This run uses the IHP SG13G2 PDK with a modified .lib file. The gates' delay, capacitance and power values were changed, so the results differ from those of the original IHP SG13G2. The other PDK files (.lef, .gds, wire RC) are unchanged.

[config.mk]
export PLATFORM = ihp-sg13g2
export DESIGN_NAME = obstacle_scroller_flat
export DESIGN_NICKNAME = d
export VERILOG_FILES = /design/src/rtl/obstacle_pkg.sv /design/src/rtl/obstacle_scroller_if.sv /design/src/rtl/obstacle_speed_ramp.sv /design/src/rtl/obstacle_scroller.sv /design/src/flat_wrapper.sv
export SDC_FILE = /design/constraint.sdc
export NUM_CORES = 1
export LEC_CHECK = 0
export ABC_AREA = 1
export BUFFER_PORTS_ARGS = -buffer_cell sg13g2_buf_1
export CAP_MARGIN = 20
export CORE_MARGIN = 20
export CORE_UTILIZATION = 43
export DETAILED_ROUTE_END_ITERATION = 10
export HOLD_SLACK_MARGIN = 0.03
export LIB_FILES = /design/modified/sg13g2_stdcell_typ_1p20V_25C.lib
export PLACE_DENSITY = 0.69
export SLEW_MARGIN = 15
export SYNTH_ARGS = -nofsm -noshare
export SYNTH_HDL_FRONTEND = slang
export SYNTH_HIERARCHICAL = 1
export SYNTH_SLANG_ARGS = --single-unit
[constraint.sdc]
create_clock -name clk -period 1.2 [get_ports clk]
set_input_delay 0.12 -clock clk [delete_from_list [all_inputs] [get_ports clk]]
set_output_delay 0.12 -clock clk [all_outputs]
set_load 0.005 [all_outputs]
[src/rtl/obstacle_pkg.sv]
// Shared constants for the obstacle path: gamestate codes, sprite
// select codes, sprite sizes, scroller state enum and width lookup.
package obstacle_pkg;

  localparam logic [1:0] GS_UNBEGIN = 2'b00;
  localparam logic [1:0] GS_RUNNING = 2'b01;
  localparam logic [1:0] GS_DEAD    = 2'b11;

  localparam logic [3:0] SEL_BIRD  = 4'b1000;
  localparam logic [3:0] SEL_CAC1S = 4'b0100;
  localparam logic [3:0] SEL_CAC1B = 4'b0101;
  localparam logic [3:0] SEL_CAC2S = 4'b0110;
  localparam logic [3:0] SEL_CAC2B = 4'b0111;

  localparam logic [7:0] W_BIRD  = 8'd92;
  localparam logic [7:0] W_CAC1S = 8'd34;
  localparam logic [7:0] W_CAC1B = 8'd50;
  localparam logic [7:0] W_CAC2S = 8'd68;
  localparam logic [7:0] W_CAC2B = 8'd100;

  localparam logic [9:0] H_SMALL = 10'd70;
  localparam logic [9:0] H_BIG   = 10'd100;

  typedef enum logic [1:0] {
    ST_IDLE,
    ST_SCROLL,
    ST_GAP,
    ST_FROZEN
  } scroll_state_e;

  function automatic logic [7:0] obstacle_width(
    input logic [3:0] sel
  );
    logic [7:0] w;
    case (sel)
      SEL_BIRD:  w = W_BIRD;
      SEL_CAC1S: w = W_CAC1S;
      SEL_CAC1B: w = W_CAC1B;
      SEL_CAC2S: w = W_CAC2S;
      default:   w = W_CAC2B;
    endcase
    return w;
  endfunction

endpackage

[src/rtl/obstacle_scroller_if.sv]
// Bundle between obstacle scroller, selection FSM and renderer.
// master: scroller side (consumes sel/gap, drives position/advance).
interface obstacle_scroller_if;
  logic [3:0]         obstacle_sel;
  logic [9:0]         gap_width;
  logic               next_req;
  logic signed [10:0] obs_x;
  logic [9:0]         obs_y;
  logic [7:0]         obs_w;
  logic               obs_active;
  logic [3:0]         speed;

  modport master (
    input  obstacle_sel, gap_width,
    output next_req, obs_x, obs_y,
    output obs_w, obs_active, speed
  );

  modport slave (
    output obstacle_sel, gap_width,
    input  next_req, obs_x, obs_y,
    input  obs_w, obs_active, speed
  );
endinterface

[src/rtl/obstacle_speed_ramp.sv]
// Frame counter plus saturating speed register.
// Ports: clk, rst, clr_i (back to initial speed), step_i (count one frame), speed_o.
module obstacle_speed_ramp #(
  parameter int SPEED_INIT        = 4,
  parameter int SPEED_MAX         = 12,
  parameter int SPEED_STEP_FRAMES = 600
) (
  input  logic       clk,
  input  logic       rst,
  input  logic       clr_i,
  input  logic       step_i,
  output logic [3:0] speed_o
);

  logic [9:0] frm_q, frm_d;
  logic [3:0] spd_q, spd_d;

  always_comb begin
    frm_d = frm_q;
    spd_d = spd_q;
    if (clr_i) begin
      frm_d = '0;
      spd_d = 4'(SPEED_INIT);
    end else if (step_i) begin
      if (frm_q == 10'(SPEED_STEP_FRAMES - 1)) begin
        frm_d = '0;
        if (spd_q < 4'(SPEED_MAX))
          spd_d = spd_q + 4'd1;
      end else begin
        frm_d = frm_q + 10'd1;
      end
    end
  end

  always_ff @(posedge clk) begin
    if (rst) begin
      frm_q <= '0;
      spd_q <= 4'(SPEED_INIT);
    end else begin
      frm_q <= frm_d;
      spd_q <= spd_d;
    end
  end

  assign speed_o = spd_q;

endmodule

[src/rtl/obstacle_scroller.sv]
// Per-frame horizontal scroller for the current obstacle; pulses next_req
// when it leaves the screen and respawns after a speed-scaled gap.
// Ports: clk, rst (sync, active high), gamestate, frame_tick, obs (master).
// Optional BIRD_BOB_EN: bird sprite bobs 8px every 16 frames.
module obstacle_scroller
  import obstacle_pkg::*;
#(
  parameter int SPAWN_X           = 640,
  parameter int GROUND_Y          = 400,
  parameter int BIRD_Y            = 300,
  parameter int SPEED_INIT        = 4,
  parameter int SPEED_MAX         = 12,
  parameter int SPEED_STEP_FRAMES = 600,
  parameter int GAP_SCALE         = 2
) (
  input  logic                clk,
  input  logic                rst,
  input  logic [1:0]          gamestate,
  input  logic                frame_tick,
  obstacle_scroller_if.master obs
);

  scroll_state_e      state_q, state_d;
  logic signed [10:0] x_q, x_d;
  logic               act_q, act_d;
  logic               req_q, req_d;
  logic [3:0]         sel_q, sel_d;
  logic [12:0]        gap_q, gap_d;
  logic [1:0]         settle_q, settle_d;

  logic               spawn, go_idle;
  logic               ramp_clr, ramp_step;
  logic [3:0]         speed;
  logic [7:0]         w;
  logic signed [11:0] x_nxt;
  logic [12:0]        gap_sum, gap_tgt;
  logic               bob_up;
  logic [9:0]         y;

  assign w       = obstacle_width(sel_q);
  assign x_nxt   = $signed({x_q[10], x_q})
                 - $signed({8'd0, speed});
  assign gap_sum = gap_q + 13'(speed);
  assign gap_tgt = 13'(obs.gap_width)
                 * 13'(GAP_SCALE);

  always_comb begin
    state_d   = state_q;
    x_d       = x_q;
    act_d     = act_q;
    req_d     = 1'b0;
    sel_d     = sel_q;
    gap_d     = gap_q;
    settle_d  = (settle_q == 2'd2) ? settle_q
              : settle_q + 2'd1;
    spawn     = 1'b0;
    go_idle   = 1'b0;
    ramp_clr  = 1'b0;
    ramp_step = 1'b0;
    if (gamestate == GS_DEAD) begin
      state_d  = ST_FROZEN;
      settle_d = settle_q;
    end else if (gamestate == GS_RUNNING) begin
      unique case (state_q)
        ST_IDLE, ST_FROZEN: begin
          spawn    = 1'b1;
          ramp_clr = 1'b1;
        end
        ST_SCROLL: if (frame_tick) begin
          ramp_step = 1'b1;
          x_d       = x_nxt[10:0];
          if (x_nxt + $signed({4'd0, w}) <= 12'sd0) begin
            act_d    = 1'b0;
            req_d    = 1'b1;
            gap_d    = '0;
            settle_d = '0;
            state_d  = ST_GAP;
          end
        end
        ST_GAP: if (frame_tick) begin
          ramp_step = 1'b1;
          gap_d     = gap_sum;
          // gap_width is only trusted once the FSM has
          // had two cycles to react to next_req
          if (settle_q == 2'd2 && gap_sum >= gap_tgt)
            spawn = 1'b1;
        end
      endcase
    end else begin
      go_idle = 1'b1;
    end
    if (spawn) begin
      state_d = ST_SCROLL;
      x_d     = 11'(SPAWN_X);
      act_d   = 1'b1;
      sel_d   = obs.obstacle_sel;
      gap_d   = '0;
    end
    if (go_idle) begin
      state_d  = ST_IDLE;
      x_d      = 11'(SPAWN_X);
      act_d    = 1'b0;
      gap_d    = '0;
      settle_d = '0;
      ramp_clr = 1'b1;
    end
  end

  always_ff @(posedge clk) begin
    if (rst) begin
      state_q  <= ST_IDLE;
      x_q      <= 11'(SPAWN_X);
      act_q    <= 1'b0;
      req_q    <= 1'b0;
      sel_q    <= SEL_CAC2B;
      gap_q    <= '0;
      settle_q <= '0;
    end else begin
      state_q  <= state_d;
      x_q      <= x_d;
      act_q    <= act_d;
      req_q    <= req_d;
      sel_q    <= sel_d;
      gap_q    <= gap_d;
      settle_q <= settle_d;
    end
  end

  obstacle_speed_ramp #(
    .SPEED_INIT       (SPEED_INIT),
    .SPEED_MAX        (SPEED_MAX),
    .SPEED_STEP_FRAMES(SPEED_STEP_FRAMES)
  ) u_ramp (
    .clk    (clk),
    .rst    (rst),
    .clr_i  (ramp_clr),
    .step_i (ramp_step),
    .speed_o(speed)
  );

`ifdef BIRD_BOB_EN
  logic [3:0] bob_cnt_q, bob_cnt_d;
  logic       bob_up_q, bob_up_d;

  always_comb begin
    bob_cnt_d = bob_cnt_q;
    bob_up_d  = bob_up_q;
    if (spawn || go_idle) begin
      bob_cnt_d = '0;
      bob_up_d  = 1'b0;
    end else if (ramp_step && state_q == ST_SCROLL) begin
      bob_cnt_d = bob_cnt_q + 4'd1;
      if (bob_cnt_q == 4'd15)
        bob_up_d = ~bob_up_q;
    end
  end

  always_ff @(posedge clk) begin
    if (rst) begin
      bob_cnt_q <= '0;
      bob_up_q  <= 1'b0;
    end else begin
      bob_cnt_q <= bob_cnt_d;
      bob_up_q  <= bob_up_d;
    end
  end

  assign bob_up = bob_up_q;
`else
  assign bob_up = 1'b0;
`endif

  always_comb begin
    unique case (1'b1)
      (sel_q == SEL_BIRD):
        y = bob_up ? 10'(BIRD_Y - 8) : 10'(BIRD_Y);
      (sel_q == SEL_CAC1S) || (sel_q == SEL_CAC2S):
        y = 10'(GROUND_Y) - H_SMALL;
      default:
        y = 10'(GROUND_Y) - H_BIG;
    endcase
  end

  assign obs.next_req   = req_q;
  assign obs.obs_x      = x_q;
  assign obs.obs_y      = y;
  assign obs.obs_w      = w;
  assign obs.obs_active = act_q;
  assign obs.speed      = speed;

endmodule

[src/flat_wrapper.sv]
// flat-port wrapper written by rule: the top's interface ports become plain ports
module obstacle_scroller_flat import obstacle_pkg::*;
#(
  parameter int SPAWN_X           = 640,
  parameter int GROUND_Y          = 400,
  parameter int BIRD_Y            = 300,
  parameter int SPEED_INIT        = 4,
  parameter int SPEED_MAX         = 12,
  parameter int SPEED_STEP_FRAMES = 600,
  parameter int GAP_SCALE         = 2
)
  (clk, rst, gamestate, frame_tick, obs_obstacle_sel, obs_gap_width, obs_next_req, obs_obs_x, obs_obs_y, obs_obs_w, obs_obs_active, obs_speed);
  obstacle_scroller_if obs_i ();
  input  logic clk;
  input  logic rst;
  input  logic [1:0] gamestate;
  input  logic frame_tick;
  input wire logic [$bits(obs_i.obstacle_sel)-1:0] obs_obstacle_sel;
  input wire logic [$bits(obs_i.gap_width)-1:0] obs_gap_width;
  output wire logic [$bits(obs_i.next_req)-1:0] obs_next_req;
  output wire logic [$bits(obs_i.obs_x)-1:0] obs_obs_x;
  output wire logic [$bits(obs_i.obs_y)-1:0] obs_obs_y;
  output wire logic [$bits(obs_i.obs_w)-1:0] obs_obs_w;
  output wire logic [$bits(obs_i.obs_active)-1:0] obs_obs_active;
  output wire logic [$bits(obs_i.speed)-1:0] obs_speed;
  assign obs_i.obstacle_sel = obs_obstacle_sel;
  assign obs_i.gap_width = obs_gap_width;
  assign obs_next_req = obs_i.next_req;
  assign obs_obs_x = obs_i.obs_x;
  assign obs_obs_y = obs_i.obs_y;
  assign obs_obs_w = obs_i.obs_w;
  assign obs_obs_active = obs_i.obs_active;
  assign obs_speed = obs_i.speed;
  obstacle_scroller #(.SPAWN_X(SPAWN_X), .GROUND_Y(GROUND_Y), .BIRD_Y(BIRD_Y), .SPEED_INIT(SPEED_INIT), .SPEED_MAX(SPEED_MAX), .SPEED_STEP_FRAMES(SPEED_STEP_FRAMES), .GAP_SCALE(GAP_SCALE)) u_core (.clk(clk), .rst(rst), .gamestate(gamestate), .frame_tick(frame_tick), .obs(obs_i));
endmodule
[ihp-sg13g2_excerpts/config.mk]
# Some lines of ihp-sg13g2/config.mk
# The design's config.mk overrides what is set with ?=.
export DONT_USE_CELLS += \
sg13g2_lgcp_1 \
sg13g2_sighold \
sg13g2_slgcp_1 \
sg13g2_dfrbp_2
export IO_PLACER_V ?= Metal2
export IO_PLACER_H ?= Metal3
export CORE_MARGIN ?= 17.5
export PLACE_DENSITY ?= 0.65
export MIN_ROUTING_LAYER    ?= Metal2
export MAX_ROUTING_LAYER    ?= Metal5
[ihp-sg13g2_excerpts/tech.lef]
# Some lines of ihp-sg13g2/lef/sg13g2_tech.lef
LAYER Metal1
  TYPE ROUTING ;
  DIRECTION HORIZONTAL ;
  PITCH 0.42 ;
  WIDTH 0.16 ;
END Metal1
LAYER Metal2
  TYPE ROUTING ;
  DIRECTION VERTICAL ;
  PITCH 0.48 ;
  WIDTH 0.20 ;
END Metal2
LAYER Metal3
  TYPE ROUTING ;
  DIRECTION HORIZONTAL ;
  PITCH 0.42 ;
  WIDTH 0.20 ;
END Metal3
LAYER Metal4
  TYPE ROUTING ;
  DIRECTION VERTICAL ;
  PITCH 0.48 ;
  WIDTH 0.20 ;
END Metal4
LAYER Metal5
  TYPE ROUTING ;
  DIRECTION HORIZONTAL ;
  PITCH 0.42 ;
  WIDTH 0.20 ;
END Metal5
# Some lines of ihp-sg13g2/lef/sg13g2_stdcell.lef
SITE CoreSite
  CLASS CORE ;
  SIZE 0.48 BY 3.78 ;
END CoreSite
[ihp-sg13g2_excerpts/setRC.tcl]
# Some lines of ihp-sg13g2/setRC.tcl
# Resistance in kohm and capacitance in pF, per um of wire. Final timing uses extracted values instead.
set_layer_rc -layer Metal2 -resistance 2.53519E-03 -capacitance 1.69121E-04
set_layer_rc -layer Metal3 -resistance 1.54329E-03 -capacitance 1.82832E-04
set_layer_rc -layer Metal4 -resistance 6.31424E-04 -capacitance 1.66454E-04
set_layer_rc -layer Metal5 -resistance 6.84051E-04 -capacitance 8.57431E-05
set_wire_rc -signal -resistance 2.07259E-03 -capacitance 1.73072E-04
set_wire_rc -clock -resistance 2.48603E-03 -capacitance 1.44812E-04
[ihp-sg13g2_excerpts/modified/cells.lib]
/* modified .lib: these are not the original PDK's values */
/* Excerpt of the modified library that the flow read. It holds, for a selection of cell families,
   the type with the most instances after synthesis (run 1). Some cells of the worst setup path
   after synthesis (run 1) are included. Some of that path's arcs have their delay table, with only
   the index points near the path's slews and loads. Where several tables fit an arc's edges, the
   slowest sets its delay; tables that set no delay on this path are left out. Further tables are
   examples, with their first few index points only. Everything else is left out. */
/* /design/modified/sg13g2_stdcell_typ_1p20V_25C.lib (modified) */
library (sg13g2_stdcell_typ_1p20V_25C) {
  delay_model : table_lookup;
  capacitive_load_unit (1,pf);
  leakage_power_unit : "1pW";
  time_unit : "1ns";
  voltage_unit : "1V";
  input_threshold_pct_fall : 50;
  input_threshold_pct_rise : 50;
  nom_voltage : 1.2;
  output_threshold_pct_fall : 50;
  output_threshold_pct_rise : 50;
  slew_lower_threshold_pct_fall : 20;
  slew_lower_threshold_pct_rise : 20;
  slew_upper_threshold_pct_fall : 80;
  slew_upper_threshold_pct_rise : 80;
  power_lut_template (POWER_7x7ds1) {
    variable_1 : input_transition_time;
    variable_2 : total_output_net_capacitance;
  }
  lu_table_template (TIMING_DELAY_7x7ds1) {
    variable_1 : input_net_transition;
    variable_2 : total_output_net_capacitance;
  }
  power_lut_template (passive_POWER_7x1ds1) {
    variable_1 : input_transition_time;
  }
  cell (sg13g2_a21oi_2) {
    area : 14.5152;
    cell_leakage_power : 393.787;
    pin (Y) {
      direction : "output";
      function : "!((A1*A2)+B1)";
      timing () {
        related_pin : "B1";
        timing_sense : negative_unate;
        timing_type : combinational;
        when : "(A1 * !A2)";
        cell_rise (TIMING_DELAY_7x7ds1) {
          index_1 ("0.0186, 0.0966, 0.174");
          index_2 ("0.001, 0.0468");
          values ( \
            "0.0257275, 0.113407", \
            "0.0422748, 0.135958", \
            "0.0519481, 0.157654" \
          );
        }
      }
    }
    pin (A1) {
      direction : "input";
      capacitance : 0.00715004;
    }
    pin (A2) {
      direction : "input";
      capacitance : 0.00747874;
    }
    pin (B1) {
      direction : "input";
      capacitance : 0.00693734;
    }
  }
  cell (sg13g2_and3_1) {
    area : 12.7008;
    cell_leakage_power : 249.325;
    pin (X) {
      direction : "output";
      function : "(A*B*C)";
      timing () {
        related_pin : "A";
        timing_sense : positive_unate;
        timing_type : combinational;
        cell_rise (TIMING_DELAY_7x7ds1) {
          index_1 ("0.0186, 0.0966, 0.174");
          index_2 ("0.001, 0.0234");
          values ( \
            "0.0566373, 0.10427", \
            "0.076671, 0.124625", \
            "0.0912549, 0.140176" \
          );
        }
      }
    }
    pin (A) {
      direction : "input";
      capacitance : 0.00342322;
    }
    pin (B) {
      direction : "input";
      capacitance : 0.00339445;
    }
    pin (C) {
      direction : "input";
      capacitance : 0.00340535;
    }
  }
  cell (sg13g2_buf_1) {
    area : 7.2576;
    cell_leakage_power : 183.126;
    pin (X) {
      direction : "output";
      function : "A";
    }
    pin (A) {
      direction : "input";
      capacitance : 0.00301031;
    }
  }
  cell (sg13g2_buf_8) {
    area : 23.5872;
    pin (X) {
      direction : "output";
      function : "A";
      timing () {
        related_pin : "A";
        timing_sense : positive_unate;
        timing_type : combinational;
        cell_fall (TIMING_DELAY_7x7ds1) {
          index_1 ("0.0186, 0.0966, 0.174");
          index_2 ("0.001, 0.1872");
          values ( \
            "0.047911, 0.0977238", \
            "0.0761505, 0.126883", \
            "0.0949521, 0.147329" \
          );
        }
      }
    }
    pin (A) {
      direction : "input";
      capacitance : 0.0113925;
    }
  }
  cell (sg13g2_dfrbpq_1) {
    area : 48.9888;
    cell_leakage_power : 607.514;
    pin (Q) {
      direction : "output";
      function : "IQ";
      timing () {
        related_pin : "CLK";
        timing_sense : non_unate;
        timing_type : rising_edge;
        cell_rise (TIMING_DELAY_7x7ds1) {
          index_1 ("0.0186, 0.0966");
          index_2 ("0.0234, 0.039, 0.0648");
          values ( \
            "0.203832, 0.243682, 0.309803", \
            "0.238926, 0.278883, 0.344674" \
          );
        }
      }
    }
    pin (CLK) {
      direction : "input";
      capacitance : 0.00310204;
      internal_power () {
        rise_power (passive_POWER_7x1ds1) {
          index_1 ("0.0186, 0.0966");
          values ( \
            "0.0117096, 0.0113001" \
          );
        }
      }
    }
    pin (D) {
      direction : "input";
      capacitance : 0.00158997;
    }
    pin (RESET_B) {
      direction : "input";
      capacitance : 0.00569706;
    }
    ff (IQ,IQN) {
      clear : "RESET_B'";
      clocked_on : "CLK";
      next_state : "D";
    }
  }
  cell (sg13g2_inv_1) {
    area : 5.4432;
    cell_leakage_power : 79.384;
    pin (Y) {
      direction : "output";
      function : "!(A)";
      timing () {
        related_pin : "A";
        timing_sense : negative_unate;
        timing_type : combinational;
        cell_rise (TIMING_DELAY_7x7ds1) {
          index_1 ("0.0186, 0.0966");
          index_2 ("0.001, 0.0234, 0.039");
          values ( \
            "0.0146009, 0.0602768, 0.0909773", \
            "0.0282817, 0.0904391, 0.122363" \
          );
        }
      }
    }
    pin (A) {
      direction : "input";
      capacitance : 0.00367034;
    }
  }
  cell (sg13g2_nand2_1) {
    area : 7.2576;
    cell_leakage_power : 102.369;
    pin (Y) {
      direction : "output";
      function : "!(A*B)";
      internal_power () {
        related_pin : "B";
        rise_power (POWER_7x7ds1) {
          index_1 ("0.0186, 0.0966, 0.174");
          index_2 ("0.001, 0.0234");
          values ( \
            "0.00232096, 0.00249651", \
            "0.00213945, 0.00233454", \
            "0.00227787, 0.00226116" \
          );
        }
      }
    }
    pin (A) {
      direction : "input";
      capacitance : 0.00369399;
    }
    pin (B) {
      direction : "input";
      capacitance : 0.00381199;
    }
  }
  cell (sg13g2_nand3_1) {
    area : 9.072;
    pin (Y) {
      direction : "output";
      function : "!(A*B*C)";
      timing () {
        related_pin : "A";
        timing_sense : negative_unate;
        timing_type : combinational;
        cell_fall (TIMING_DELAY_7x7ds1) {
          index_1 ("0.0186, 0.0966, 0.174, 0.3294");
          index_2 ("0.001, 0.0234, 0.039");
          values ( \
            "0.0267971, 0.109948, 0.166717", \
            "0.0423466, 0.132419, 0.189511", \
            "0.0522363, 0.153921, 0.212142", \
            "0.0659691, 0.189836, 0.253836" \
          );
        }
      }
    }
    pin (A) {
      direction : "input";
      capacitance : 0.00368611;
    }
    pin (B) {
      direction : "input";
      capacitance : 0.00385215;
    }
    pin (C) {
      direction : "input";
      capacitance : 0.00381334;
    }
  }
  cell (sg13g2_nor2_1) {
    area : 7.2576;
    cell_leakage_power : 87.0697;
    pin (Y) {
      direction : "output";
      function : "!(A+B)";
      internal_power () {
        related_pin : "B";
        rise_power (POWER_7x7ds1) {
          index_1 ("0.0186, 0.0966, 0.174");
          index_2 ("0.001, 0.0234, 0.039");
          values ( \
            "0.0021685, 0.0025741, 0.00257653", \
            "0.00208752, 0.0023282, 0.00236268", \
            "0.00223711, 0.00230673, 0.00232521" \
          );
        }
      }
    }
    pin (A) {
      direction : "input";
      capacitance : 0.00398329;
    }
    pin (B) {
      direction : "input";
      capacitance : 0.00382397;
    }
  }
  cell (sg13g2_nor2b_2) {
    area : 12.7008;
    pin (Y) {
      direction : "output";
      function : "!(A+!B_N)";
      timing () {
        related_pin : "A";
        timing_sense : negative_unate;
        timing_type : combinational;
        cell_fall (TIMING_DELAY_7x7ds1) {
          index_1 ("0.0186, 0.0966, 0.174");
          index_2 ("0.001, 0.0468, 0.078");
          values ( \
            "0.0110287, 0.0419165, 0.0617601", \
            "0.0216125, 0.0673266, 0.0887843", \
            "0.0271817, 0.0864353, 0.111511" \
          );
        }
      }
    }
    pin (A) {
      direction : "input";
      capacitance : 0.00742986;
    }
    pin (B_N) {
      direction : "input";
      capacitance : 0.00351142;
    }
  }
  cell (sg13g2_o21ai_1) {
    area : 9.072;
    cell_leakage_power : 211.489;
    pin (Y) {
      direction : "output";
      function : "!((A1+A2)*B1)";
      timing () {
        related_pin : "A2";
        timing_sense : negative_unate;
        timing_type : combinational;
        cell_rise (TIMING_DELAY_7x7ds1) {
          index_1 ("0.0186, 0.0966");
          index_2 ("0.001, 0.0234");
          values ( \
            "0.0321661, 0.119", \
            "0.0483436, 0.138596" \
          );
        }
      }
    }
    pin (A1) {
      direction : "input";
      capacitance : 0.00333783;
    }
    pin (A2) {
      direction : "input";
      capacitance : 0.00330719;
    }
    pin (B1) {
      direction : "input";
      capacitance : 0.00317753;
    }
  }
  cell (sg13g2_tiehi) {
    area : 7.2576;
    cell_leakage_power : 94.6477;
    pin (L_HI) {
      direction : "output";
      function : "1";
    }
  }
  cell (sg13g2_xnor2_1) {
    area : 14.5152;
    cell_leakage_power : 305.784;
    pin (Y) {
      direction : "output";
      function : "!(A^B)";
      timing () {
        related_pin : "B";
        timing_sense : non_unate;
        timing_type : combinational;
        cell_rise (TIMING_DELAY_7x7ds1) {
          index_1 ("0.0186, 0.0966");
          index_2 ("0.001, 0.0234");
          values ( \
            "0.0273412, 0.104522", \
            "0.0437547, 0.125409" \
          );
        }
      }
    }
    pin (A) {
      direction : "input";
      capacitance : 0.00579044;
    }
    pin (B) {
      direction : "input";
      capacitance : 0.00524096;
    }
  }
}
(results with the modified .lib)
**The excerpt's cells in the synthesized netlist (run 1)**

Cells by type:

| library cell | number | area (µm²) |
|---|---|---|
| nand2_1 | 67 | 486.3 |
| nor2_1 | 61 | 442.7 |
| inv_1 | 56 | 304.8 |
| dfrbpq_1 | 48 | 2351.5 |
| xnor2_1 | 25 | 362.9 |
| o21ai_1 | 23 | 208.7 |
| buf_1 | 14 | 101.6 |
| nand3_1 | 11 | 99.8 |
| a21oi_2 | 10 | 145.2 |
| buf_8 | 2 | 47.2 |
| nor2b_2 | 2 | 25.4 |
| tiehi | 2 | 14.5 |
| and3_1 | 1 | 12.7 |
| other types (18) | 128 | 1326.2 |
| all cells | 450 | 5929.3 |

**Slew, load and delay along the worst setup path after synthesis (run 1)**

Ideal clock, no wire load.

- Path kind: register to register
- Clock arrival at the launching flip-flop: 0.0000 ns

Arc by arc:

| library cell | pins | transitions | input transition (ns) | output load (pF) | cell delay (ns) |
|---|---|---|---|---|---|
| dfrbpq_1 | CLK -> Q | rise -> rise | 0.0000 | 0.0408 | 0.2399 |
| nand2_2 | B -> Y | rise -> fall | 0.1590 | 0.0118 | 0.0599 |
| o21ai_1 | A2 -> Y | fall -> rise | 0.0378 | 0.0090 | 0.0675 |
| nand2_1 | A -> Y | rise -> fall | 0.0693 | 0.0070 | 0.0449 |
| nand2_2 | A -> Y | fall -> rise | 0.0366 | 0.0125 | 0.0261 |
| nand2_2 | A -> Y | rise -> fall | 0.0258 | 0.0070 | 0.0264 |
| nand2_2 | A -> Y | fall -> rise | 0.0241 | 0.0127 | 0.0239 |
| nand3_1 | A -> Y | rise -> fall | 0.0258 | 0.0196 | 0.0980 |
| nor4_2 | D -> Y | fall -> rise | 0.1117 | 0.0128 | 0.0895 |
| nand3_1 | A -> Y | rise -> fall | 0.0966 | 0.0090 | 0.0743 |
| xnor2_1 | B -> Y | fall -> rise | 0.0653 | 0.0114 | 0.0744 |
| nand2_2 | B -> Y | rise -> fall | 0.0743 | 0.0072 | 0.0398 |
| nor2_2 | B -> Y | fall -> rise | 0.0239 | 0.0073 | 0.0286 |
| nor2b_2 | B_N -> Y | rise -> rise | 0.0279 | 0.0076 | 0.0565 |
| nor2b_2 | A -> Y | rise -> fall | 0.0277 | 0.0182 | 0.0246 |
| nor2_2 | B -> Y | fall -> rise | 0.0252 | 0.0184 | 0.0476 |
| nand2_2 | A -> Y | rise -> fall | 0.0520 | 0.0328 | 0.0687 |
| buf_8 | A -> X | fall -> fall | 0.0688 | 0.0676 | 0.0841 |
| a21oi_2 | B1 -> Y | fall -> rise | 0.0318 | 0.0016 | 0.0296 |

- Arrival time: 1.2042 ns
- Required time: 1.0923 ns
- Slack: -0.1119 ns

(results with the modified .lib)
==> reports/results.ini, run 1 <==
[status]
status=finished with violations
violations=negative setup slack

[placed_design]
dp_cells=609
place_area_mm2=0.00709
gp_congestion=0.515
port_buffers=45
place_ws_ns=-0.163
dp_hpwl_um=9660

[route]
vias_per_cell=5.04
drc=0
highest_layer=Metal4
metal4WireLength_um=323
drt_iter0_markers=141
wl_metal3_um=4920
wl_per_cell_um=18.8
wl_um=12200
drtPass1Iterations=4
antenna_left=0
metal2_length_um=6970
via_count=3278

[logic_synthesis]
synth_flop_cell=dfrbpq_1
synth_common_cells=nand2_1 (67), nor2_1 (61), inv_1 (56)
ys_seq_area_frac=0.397
syn_area_mm2=0.00593
yosysTopAreaCellShare=0.397
yosysUniqueCellTypes=31
synth_area_leaders=dfrbpq_1 (40%), nand2_1 (8.2%), nor2_1 (7.5%), xnor2_1 (6.1%), inv_1 (5.1%)
ys_seq_elements=48
synth_most_common_cell=nand2_1
synth_cells=450
yosys_warnings=5
syn_avg_cell_area_um2=13.2
synth_largest_area_cell=dfrbpq_1

[sta]
hold_viol=0
drv_fanout=0
finalCriticalPeriod_ns=1.34
tightest_slew_ns=0.180
slew_violations=0
relSlewSlack=0.928
clock_skew_ns=0.00546
setup_viol=34
setup_ws_ns=-0.136
final.period_utilization=1.11
max_freq_ghz=0.748
holdWs_ns=0.0534
rsz0062_at_grt=yes
finalSetupTns_ns=-3.27

[grt]
grt_pass1_wl_um=19600
track_usage=0.0681
antenna_found_initial=0
grt_overflow_total=0
grt_pass1_vias=3353
grt_max_degree=9

[worst_setup_path]
path_class=reg -> reg
cp_slowest_cell=dfrbpq_2
crit_path_max_fanout=5
crit_buf_inv=3
worstPathRequired_ns=1.27
arrival_ns=1.41
crit_chain=buf_8 > xnor2_1 > nand2_1 > o21ai_1 > nand2_1 > nand3_1 > nand2_2 > nand2_2 > nor2_2 > buf_2 > nor2_2 > nand3b_1 > nand2_1 > nor2b_2 > nor2_2 > nor2_2 > nor3_2 > nor2_2 > buf_8 > nand2_1 > a21oi_2
path_common_cell=nor2_2
startpoint_type=flip-flop
cpLargestDelayFamily=simple AND/OR/NAND/NOR gates
slowest_delay_ns=0.20
end_kind=flip-flop

[clock_tree]
cts_hold_buf=0
cts_buffer_depth=2
cts_tree=built
cts-root-buf=buf_4
htreeDepth=3
cts_sinks=48
cts-buffers-inserted=9
clk_pin_slew_ns=0.04
worstSkewPairLatency_ns=0.18

[layout]
area_growth_pct=30.3
fin_cells=651
fin_util=0.582
antenna_cells=0
drive_gt1_frac=0.169
postLayoutCellArea_mm2=0.00773
final_nets=665
fillerInstances=778

[pwr]
power-per-cell-area_mw_per_mm2=419
power_mw=3.24
power.leakage_nw=583
irDropWorstVdd_mv=4.60

[floorplan]
die_width_um=157
initial_core_util=0.446
die_h_um=157
core-area_mm2=0.0133
num_rows=30
pin_count=54
dieArea_mm2=0.0248
nWellTaps=0

[run]
maxCapViolCount=0

[worst_hold_path]
worstHoldPathType=in -> reg

[power by group]
part	switching (mW)	internal [mW]	total (mW)
Combinational	0.166	0.0951	0.261
Sequential	0.0112	2.29	2.30
Clock	0.403	0.275	0.678
[placed cells by master, fill, tap and decap left out, types with 17 or more instances in the layout]
master | synthesis | routed
buf_1 | 14 | 140
nor2b_1 | 21 | 17
nor3_1 | 28 | 22
nor2_1 | 61 | 48
o21ai_1 | 23 | 23
inv_1 | 56 | 56
nor2_2 | 13 | 26
nand2_1 | 67 | 55
nand2_2 | 10 | 22
dfrbpq_1 | 48 | 43
xnor2_1 | 25 | 25
tiehi | 2 | 50
[logic make-up (layout without fill, tap and decap cells)]
family | after synthesis | in the layout | synth area share
other | 3 | 56 | 0.00367
AND/OR/NAND/NOR | 247 | 247 | 0.360
flip-flops | 48 | 48 | 0.397
buffers and inverters | 74 | 222 | 0.0802
AO/OA/AOI/OAI | 46 | 46 | 0.0811
XOR/XNOR | 32 | 32 | 0.0783
[sequential cells by signal, indices dropped and copies added, names as in the netlist]
signal                 cells
u_core/gap_q              13
u_core/obs.obs_active      1
u_core/obs.next_req        1
u_core/obs.obs_x          11
u_core/u_ramp/frm_q       10
u_core/state_q             2
u_core/settle_q            2
u_core/u_ramp/speed_o      4
u_core/sel_q               4
[worst paths after layout]
path                                  from                    end  slack (ns)  depth (start not counted)
setup reg to reg  u_core/u_ramp/speed_o[1]       u_core/gap_q[12]       -0.14                         21
setup / recovery  u_core/u_ramp/speed_o[1]       u_core/gap_q[12]       -0.14                         21
hold / removal         obs_obstacle_sel[1]        u_core/sel_q[1]        0.05                          3
hold reg to reg      u_core/obs.obs_active  u_core/obs.obs_active        0.26                          2
[layout make-up]
| class | instances | area [um2] | area share |
|---|---|---|---|
| Inverter | 57 | 312 | 0.0404 |
| Sequential cell | 48 | 2360 | 0.305 |
| Tie cell | 56 | 406 | 0.0526 |
| Clock buffer | 16 | 181 | 0.0235 |
| Timing Repair Buffer | 149 | 1200 | 0.155 |
| Multi-Input combinational cell | 325 | 3270 | 0.423 |
[routing by layer]
| metal | up-vias | GRT usage |
|---|---|---|
| Metal4 | 0 | 0 |
| Metal5 | - | 0 |
| Metal2 | 1409 | 0.179 |
| Metal1 | 1809 | - |
| Metal3 | 60 | 0.103 |
[what timing repair did]
action,in CTS,in global routing
gates cloned,0,0
hold endpoints to repair,0,0
resized for setup,31,19
pin swaps,11,11
endpoints found under the setup margin,34,36
setup buffers,18,11
[worst register-to-register path, stage delays in order (launching register included)]
cell	delay [ns]
dfrbpq_2	0.20
buf_8	0.07
xnor2_1	0.06
nand2_1	0.02
o21ai_1	0.03
nand2_1	0.04
nand3_1	0.07
nand2_2	0.04
nand2_2	0.05
nor2_2	0.05
buf_2	0.07
nor2_2	0.02
nand3b_1	0.08
nand2_1	0.03
nor2b_2	0.06
nor2_2	0.02
nor2_2	0.04
nor3_2	0.03
nor2_2	0.09
buf_8	0.08
nand2_1	0.05
a21oi_2	0.04
Note: power is estimated with default switching activity, not from simulation.
==> run 2, diff against run 1 <==
--- a/config.mk
+++ b/config.mk
@@ -5,15 +5,14 @@
 export SDC_FILE = /design/constraint.sdc
 export NUM_CORES = 1
 export LEC_CHECK = 0
-export ABC_AREA = 1
 export BUFFER_PORTS_ARGS = -buffer_cell sg13g2_buf_1
 export CAP_MARGIN = 20
-export CORE_MARGIN = 20
+export CORE_MARGIN = 25
 export CORE_UTILIZATION = 43
 export DETAILED_ROUTE_END_ITERATION = 10
 export HOLD_SLACK_MARGIN = 0.03
 export LIB_FILES = /design/modified/sg13g2_stdcell_typ_1p20V_25C.lib
-export PLACE_DENSITY = 0.69
+export PLACE_DENSITY = 0.68
 export SLEW_MARGIN = 15
 export SYNTH_ARGS = -nofsm -noshare
 export SYNTH_HDL_FRONTEND = slang
(results with the modified .lib)
==> reports/results.ini, run 2 <==
[route]
drt_iter0_markers=237
wl_um=15000
wl_per_cell_um=20.9
drc=0
drtPass1Iterations=4
vias_per_cell=5.48
via_count=3942
antenna_left=0

[floorplan]
num_rows=32
die_h_um=176
nWellTaps=0
dieArea_mm2=0.0308
core-area_mm2=0.0151
die_width_um=176
initial_core_util=0.449
pin_count=54

[logic_synthesis]
synth_largest_area_cell=dfrbpq_1
yosysUniqueCellTypes=41
ys_seq_area_frac=0.347
synth_common_cells=nor2_1 (52), dfrbpq_1 (48), a21oi_1 (37)
syn_area_mm2=0.00678
synth_most_common_cell=nor2_1
syn_avg_cell_area_um2=13.7
synth_flop_cell=dfrbpq_1
ys_seq_elements=48
synth_area_leaders=dfrbpq_1 (35%), nor2_1 (5.6%), a21oi_1 (5.0%), o21ai_1 (4.7%), xnor2_1 (4.5%)
yosysTopAreaCellShare=0.347
synth_cells=495
yosys_warnings=5

[layout]
fin_cells=719
fin_util=0.570
largest_register_ffs=13
area_growth_pct=26.9
mostFrequentLayoutCell=buf_1
drive_gt1_frac=0.113
final_nets=733
top_register=u_core/gap_q
multi_input_area_mm2=0.00398
final_cell_mix=buf_1 (173), tiehi (50), nor2_1 (49)
regArea_mm2=0.00236
fillerInstances=888
antenna_cells=0

[worst_setup_path]
startpoint_type=flip-flop
cp_slowest_cell=dfrbpq_2
crit_path_max_fanout=5
worstSetupStartpoint=u_core/obs.obs_x[1]
worstPathRequired_ns=1.26
path_class=reg -> reg
rr_startpoint=u_core/obs.obs_x[1]
rr_endpoint=u_core/gap_q[12]
end_kind=flip-flop
reg2reg_slack_ns=-0.22
crit_chain=nand2b_2 > a221oi_1 > buf_2 > o21ai_1 > and2_2 > buf_1 > nand3_1 > mux2_2 > nand4_1 > nand4_1 > nand2_2 > buf_2 > a221oi_1
slowest_delay_ns=0.18
reg2reg_depth=13
arrival_ns=1.48
crit_end=u_core/gap_q[12]

[sta]
clock_skew_ns=0.00453
hold_viol=0
setup_viol=34
holdWs_ns=0.124
max_freq_ghz=0.703
drv_fanout=0
finalCriticalPeriod_ns=1.42
slew_violations=0
tightest_slew_ns=0.192
finalSetupTns_ns=-5.27
setup_ws_ns=-0.222
final.period_utilization=1.18
rsz0062_at_grt=yes
relSlewSlack=0.924

[pwr]
irDropWorstVdd_mv=9.75
power.leakage_nw=690
power.switching_uw=593
power-per-cell-area_mw_per_mm2=378
intPower_mw=2.66
p_clk_frac=0.212
sw_frac_of_total=0.182
power_frac_seq=0.703
power_mw=3.25
power_frac_comb=0.084

[status]
violations=negative setup slack
status=finished with violations

[grt]
grt_max_degree=9
grt_pass1_wl_um=24000
grt_overflow_total=0
antenna_found_initial=0
track_usage=0.0656
grt_pass1_vias=3968

[placed_design]
gp_congestion=0.491
dp_hpwl_um=12200
dp_cells=680
port_buffers=45

[worst_hold_path]
worstHoldPathType=in -> reg

[clock_tree]
clk_pin_slew_ns=0.04
cts_tree=built
cts_buffer_depth=2
worstSkewPairLatency_ns=0.18
cts-root-buf=buf_4
cts_sinks=48
htreeDepth=3
cts-buffers-inserted=9
cts_hold_buf=0

[run]
maxCapViolCount=0

[run 2: layer usage]
metal	vias to the layer above	share of wire	global-route usage	wire [um]
Metal5	-	0.0013	0	20
Metal4	3	0.033	0.000722	502
Metal3	108	0.42	0.101	6290
Metal2	1711	0.55	0.168	8190
Metal1	2120	-	-	-
[run 2: kinds of logic after synthesis]
group | count (synthesis) | synth area share
simple gates | 220 | 0.290
compound gates | 112 | 0.174
buf+inv | 67 | 0.0835
flops | 48 | 0.347
xor+xnor | 35 | 0.0749
mux | 10 | 0.0270
other cells | 3 | 0.00321
[run 2: final cells by class]
type	count	share of cell area
clock buffer	16	0.0211
inverter	33	0.0223
multi-input combinational	377	0.462
sequential	48	0.274
tie	56	0.0472
timing repair buffer	189	0.173
[run 2: worst min path at each step]
| stage | from | to | slack (ns) | cells after the start |
|---|---|---|---|---|
| after floorplan | rst | u_core/obs.next_req | 0.16 | 1 |
| after global routing | rst | u_core/obs.next_req | 0.13 | 2 |
| after CTS | rst | u_core/sel_q[3] | 0.12 | 2 |
| final | rst | u_core/sel_q[3] | 0.12 | 2 |
| after detailed placement | u_core/settle_q[0] | u_core/settle_q[0] | 0.25 | 2 |
| after global placement | u_core/obs.obs_active | u_core/obs.obs_active | 0.24 | 2 |
[run 2: through the flow]
stage / setup WS [ns] / instance area (um2)
global placement: -0.161 / 8070
CTS: -0.181 / 8510
floorplan: -0.172 / 7200
detailed placement: -0.219 / 8070
global route: -0.294 / 8610
finish: -0.222 / 8610
[run 2: critical path: cells and delay by family (launching register included)]
| kind | cells | cell delay, ns |
|---|---|---|
| and+or+nand+nor | 6 | 0.45 |
| AOI/OAI and AO/OA | 3 | 0.35 |
| buffers and inverters | 3 | 0.23 |
| DFF | 1 | 0.18 |
| muxes | 1 | 0.09 |
[run 2: repair_timing]
| action | 4_1_cts | 5_1_grt |
|---|---|---|
| resized for setup | 28 | 11 |
| pin swaps | 27 | 18 |
| endpoints found under the setup margin | 34 | 34 |
| setup buffers | 16 | 7 |
[run 2: power groups by stage]
| stage | combinational, mW | sequential [mW] | clock (mW) |
|---|---|---|---|
| final | 0.274 | 2.29 | 0.691 |
| after CTS | 0.266 | 2.29 | 0.710 |
| after global routing | 0.305 | 2.29 | 0.783 |
| after floorplan | 0.174 | 2.32 | 0 |
| after global placement | 0.249 | 2.31 | 0 |
| after detailed placement | 0.255 | 2.31 | 0 |
==> run 3, diff against run 2 <==
--- a/config.mk
+++ b/config.mk
@@ -7,14 +7,18 @@
 export LEC_CHECK = 0
 export BUFFER_PORTS_ARGS = -buffer_cell sg13g2_buf_1
 export CAP_MARGIN = 20
+export CELL_PAD_IN_SITES_DETAIL_PLACEMENT = 0
+export CELL_PAD_IN_SITES_GLOBAL_PLACEMENT = 1
 export CORE_MARGIN = 25
-export CORE_UTILIZATION = 43
+export CORE_UTILIZATION = 41
 export DETAILED_ROUTE_END_ITERATION = 10
 export HOLD_SLACK_MARGIN = 0.03
 export LIB_FILES = /design/modified/sg13g2_stdcell_typ_1p20V_25C.lib
-export PLACE_DENSITY = 0.68
+export PLACE_DENSITY = 0.81
+export SKIP_LAST_GASP = 1
 export SLEW_MARGIN = 15
 export SYNTH_ARGS = -nofsm -noshare
 export SYNTH_HDL_FRONTEND = slang
 export SYNTH_HIERARCHICAL = 1
 export SYNTH_SLANG_ARGS = --single-unit
+export TNS_END_PERCENT = 20
(results with the modified .lib)
==> reports/results.ini, run 3 (synthesis gave the netlist of run 2 again) <==
[grt]
grt_pass1_vias=3992
grt_overflow_total=0
antenna_found_initial=0
grt_max_degree=9
track_usage=0.0664
grt_pass1_wl_um=24400

[clock_tree]
cts-buffers-inserted=9
cts_hold_buf=0
htreeDepth=3
worstSkewPairLatency_ns=0.19
cts-root-buf=buf_4
clk_pin_slew_ns=0.04
cts_buffer_depth=2
cts_tree=built
cts_sinks=48

[route]
wl_um=15000
drtPass1Iterations=4
antenna_left=0
wl_metal3_um=6330
vias_per_cell=5.59
via_count=4023
wl_per_cell_um=20.9
metal2_length_um=7970
drc=0
metal4WireLength_um=697
drt_iter0_markers=221

[worst_hold_path]
worstHoldPathType=in -> reg

[layout]
multi_input_area_mm2=0.00391
antenna_cells=0
area_growth_pct=26.4
mostFrequentLayoutCell=buf_1
postLayoutCellArea_mm2=0.00857
largest_register_ffs=13
final_nets=734
fillerInstances=965
final_cell_mix=buf_1 (173), nor2_1 (51), tiehi (50)
regArea_mm2=0.00236
top_register=u_core/gap_q
drive_gt1_frac=0.0931

[status]
status=finished with violations
violations=negative setup slack

[pwr]
power.leakage_nw=782
power_mw=3.27
irDropWorstVdd_mv=9.89
power-per-cell-area_mw_per_mm2=381

[run]
maxCapViolCount=0

[placed_design]
gp_congestion=0.506
place_ws_ns=-0.262
dp_hpwl_um=12300
place_area_mm2=0.00810
port_buffers=45

[floorplan]
nWellTaps=0
die_h_um=179
num_rows=33
pin_count=54
core-area_mm2=0.0160
initial_core_util=0.424
dieArea_mm2=0.0319
die_width_um=179

[sta]
slew_violations=0
clock_skew_ns=0.00601
finalCriticalPeriod_ns=1.39
tightest_slew_ns=0.168
setup_ws_ns=-0.188
finalSetupTns_ns=-4.86
holdWs_ns=0.128
max_freq_ghz=0.721
setup_viol=34
final.period_utilization=1.16
hold_viol=0
drv_fanout=0
rsz0062_at_grt=yes
relSlewSlack=0.933

[worst_setup_path]
worstPathRequired_ns=1.29
arrival_ns=1.47
path_class=reg -> reg
end_kind=flip-flop
crit_path_max_fanout=8
startpoint_type=flip-flop

run 3: cell count changes in the layout (fill, tap and decap cells not counted), moves of 2 or more:
cell,delta
buf_8,+2
nor3_2,-2
nor2_1,+2
nor3_1,+2
a21oi_1,+10
a21oi_2,-10
nor2_2,-2
run 3: power by group:
part / total [mW] / switching, mW / internal (mW)
sequential: 2.29 / 0.00838 / 2.28
clock: 0.711 / 0.435 / 0.275
combinational: 0.268 / 0.164 / 0.104
total: 3.27 / 0.608 / 2.66
run 3: path summary, 6_finish.rpt:
check / start / to / slack, ns / cells after the start
max: u_core/u_ramp/speed_o[1] / u_core/gap_q[5] / -0.19 / 15
min: rst / u_core/sel_q[3] / 0.13 / 2
max reg2reg: u_core/u_ramp/speed_o[1] / u_core/gap_q[5] / -0.19 / 15
min reg2reg: u_core/obs.obs_active / u_core/obs.obs_active / 0.25 / 2
run 3: timing repair:
action,4_1_cts,5_1_grt
endpoints found under the hold margin,0,0
pin swaps,15,15
setup endpoints to repair,34,34
resized for setup,19,5
setup buffers,10,11
run 3: layout make-up:
cell class,instances,area share
Sequential cell,48,0.275
Multi-Input combinational cell,377,0.456
Clock buffer,16,0.0212
Inverter,33,0.0224
Tie cell,56,0.0474
Timing Repair Buffer,190,0.178
run 3: stage by stage:
step                 util  cells
floorplan               -    548
global placement    0.507    685
detailed placement  0.507    685
CTS                 0.531    711
global route        0.536    720
finish              0.536    720
run 3: layer usage:
layer	vias to the layer above	part of all wire	track usage
Metal5	-	0.0017	0
Metal3	127	0.42	0.101
Metal2	1767	0.53	0.171
Metal1	2127	-	-
Metal4	2	0.046	0.00215
run 3: worst max-delay path: stages (launching register included):
cell and delay [ns]:
dfrbpq_2 0.21, buf_1 0.07, nor2b_2 0.04, a221oi_1 0.03, buf_2 0.07, buf_1 0.06, o21ai_1 0.11, and2_2 0.11
nand3_1 0.06, mux2_2 0.13, nand4_1 0.05, nand4_1 0.11, nand2_2 0.07, buf_1 0.06, and3_1 0.08, nor3_2 0.02
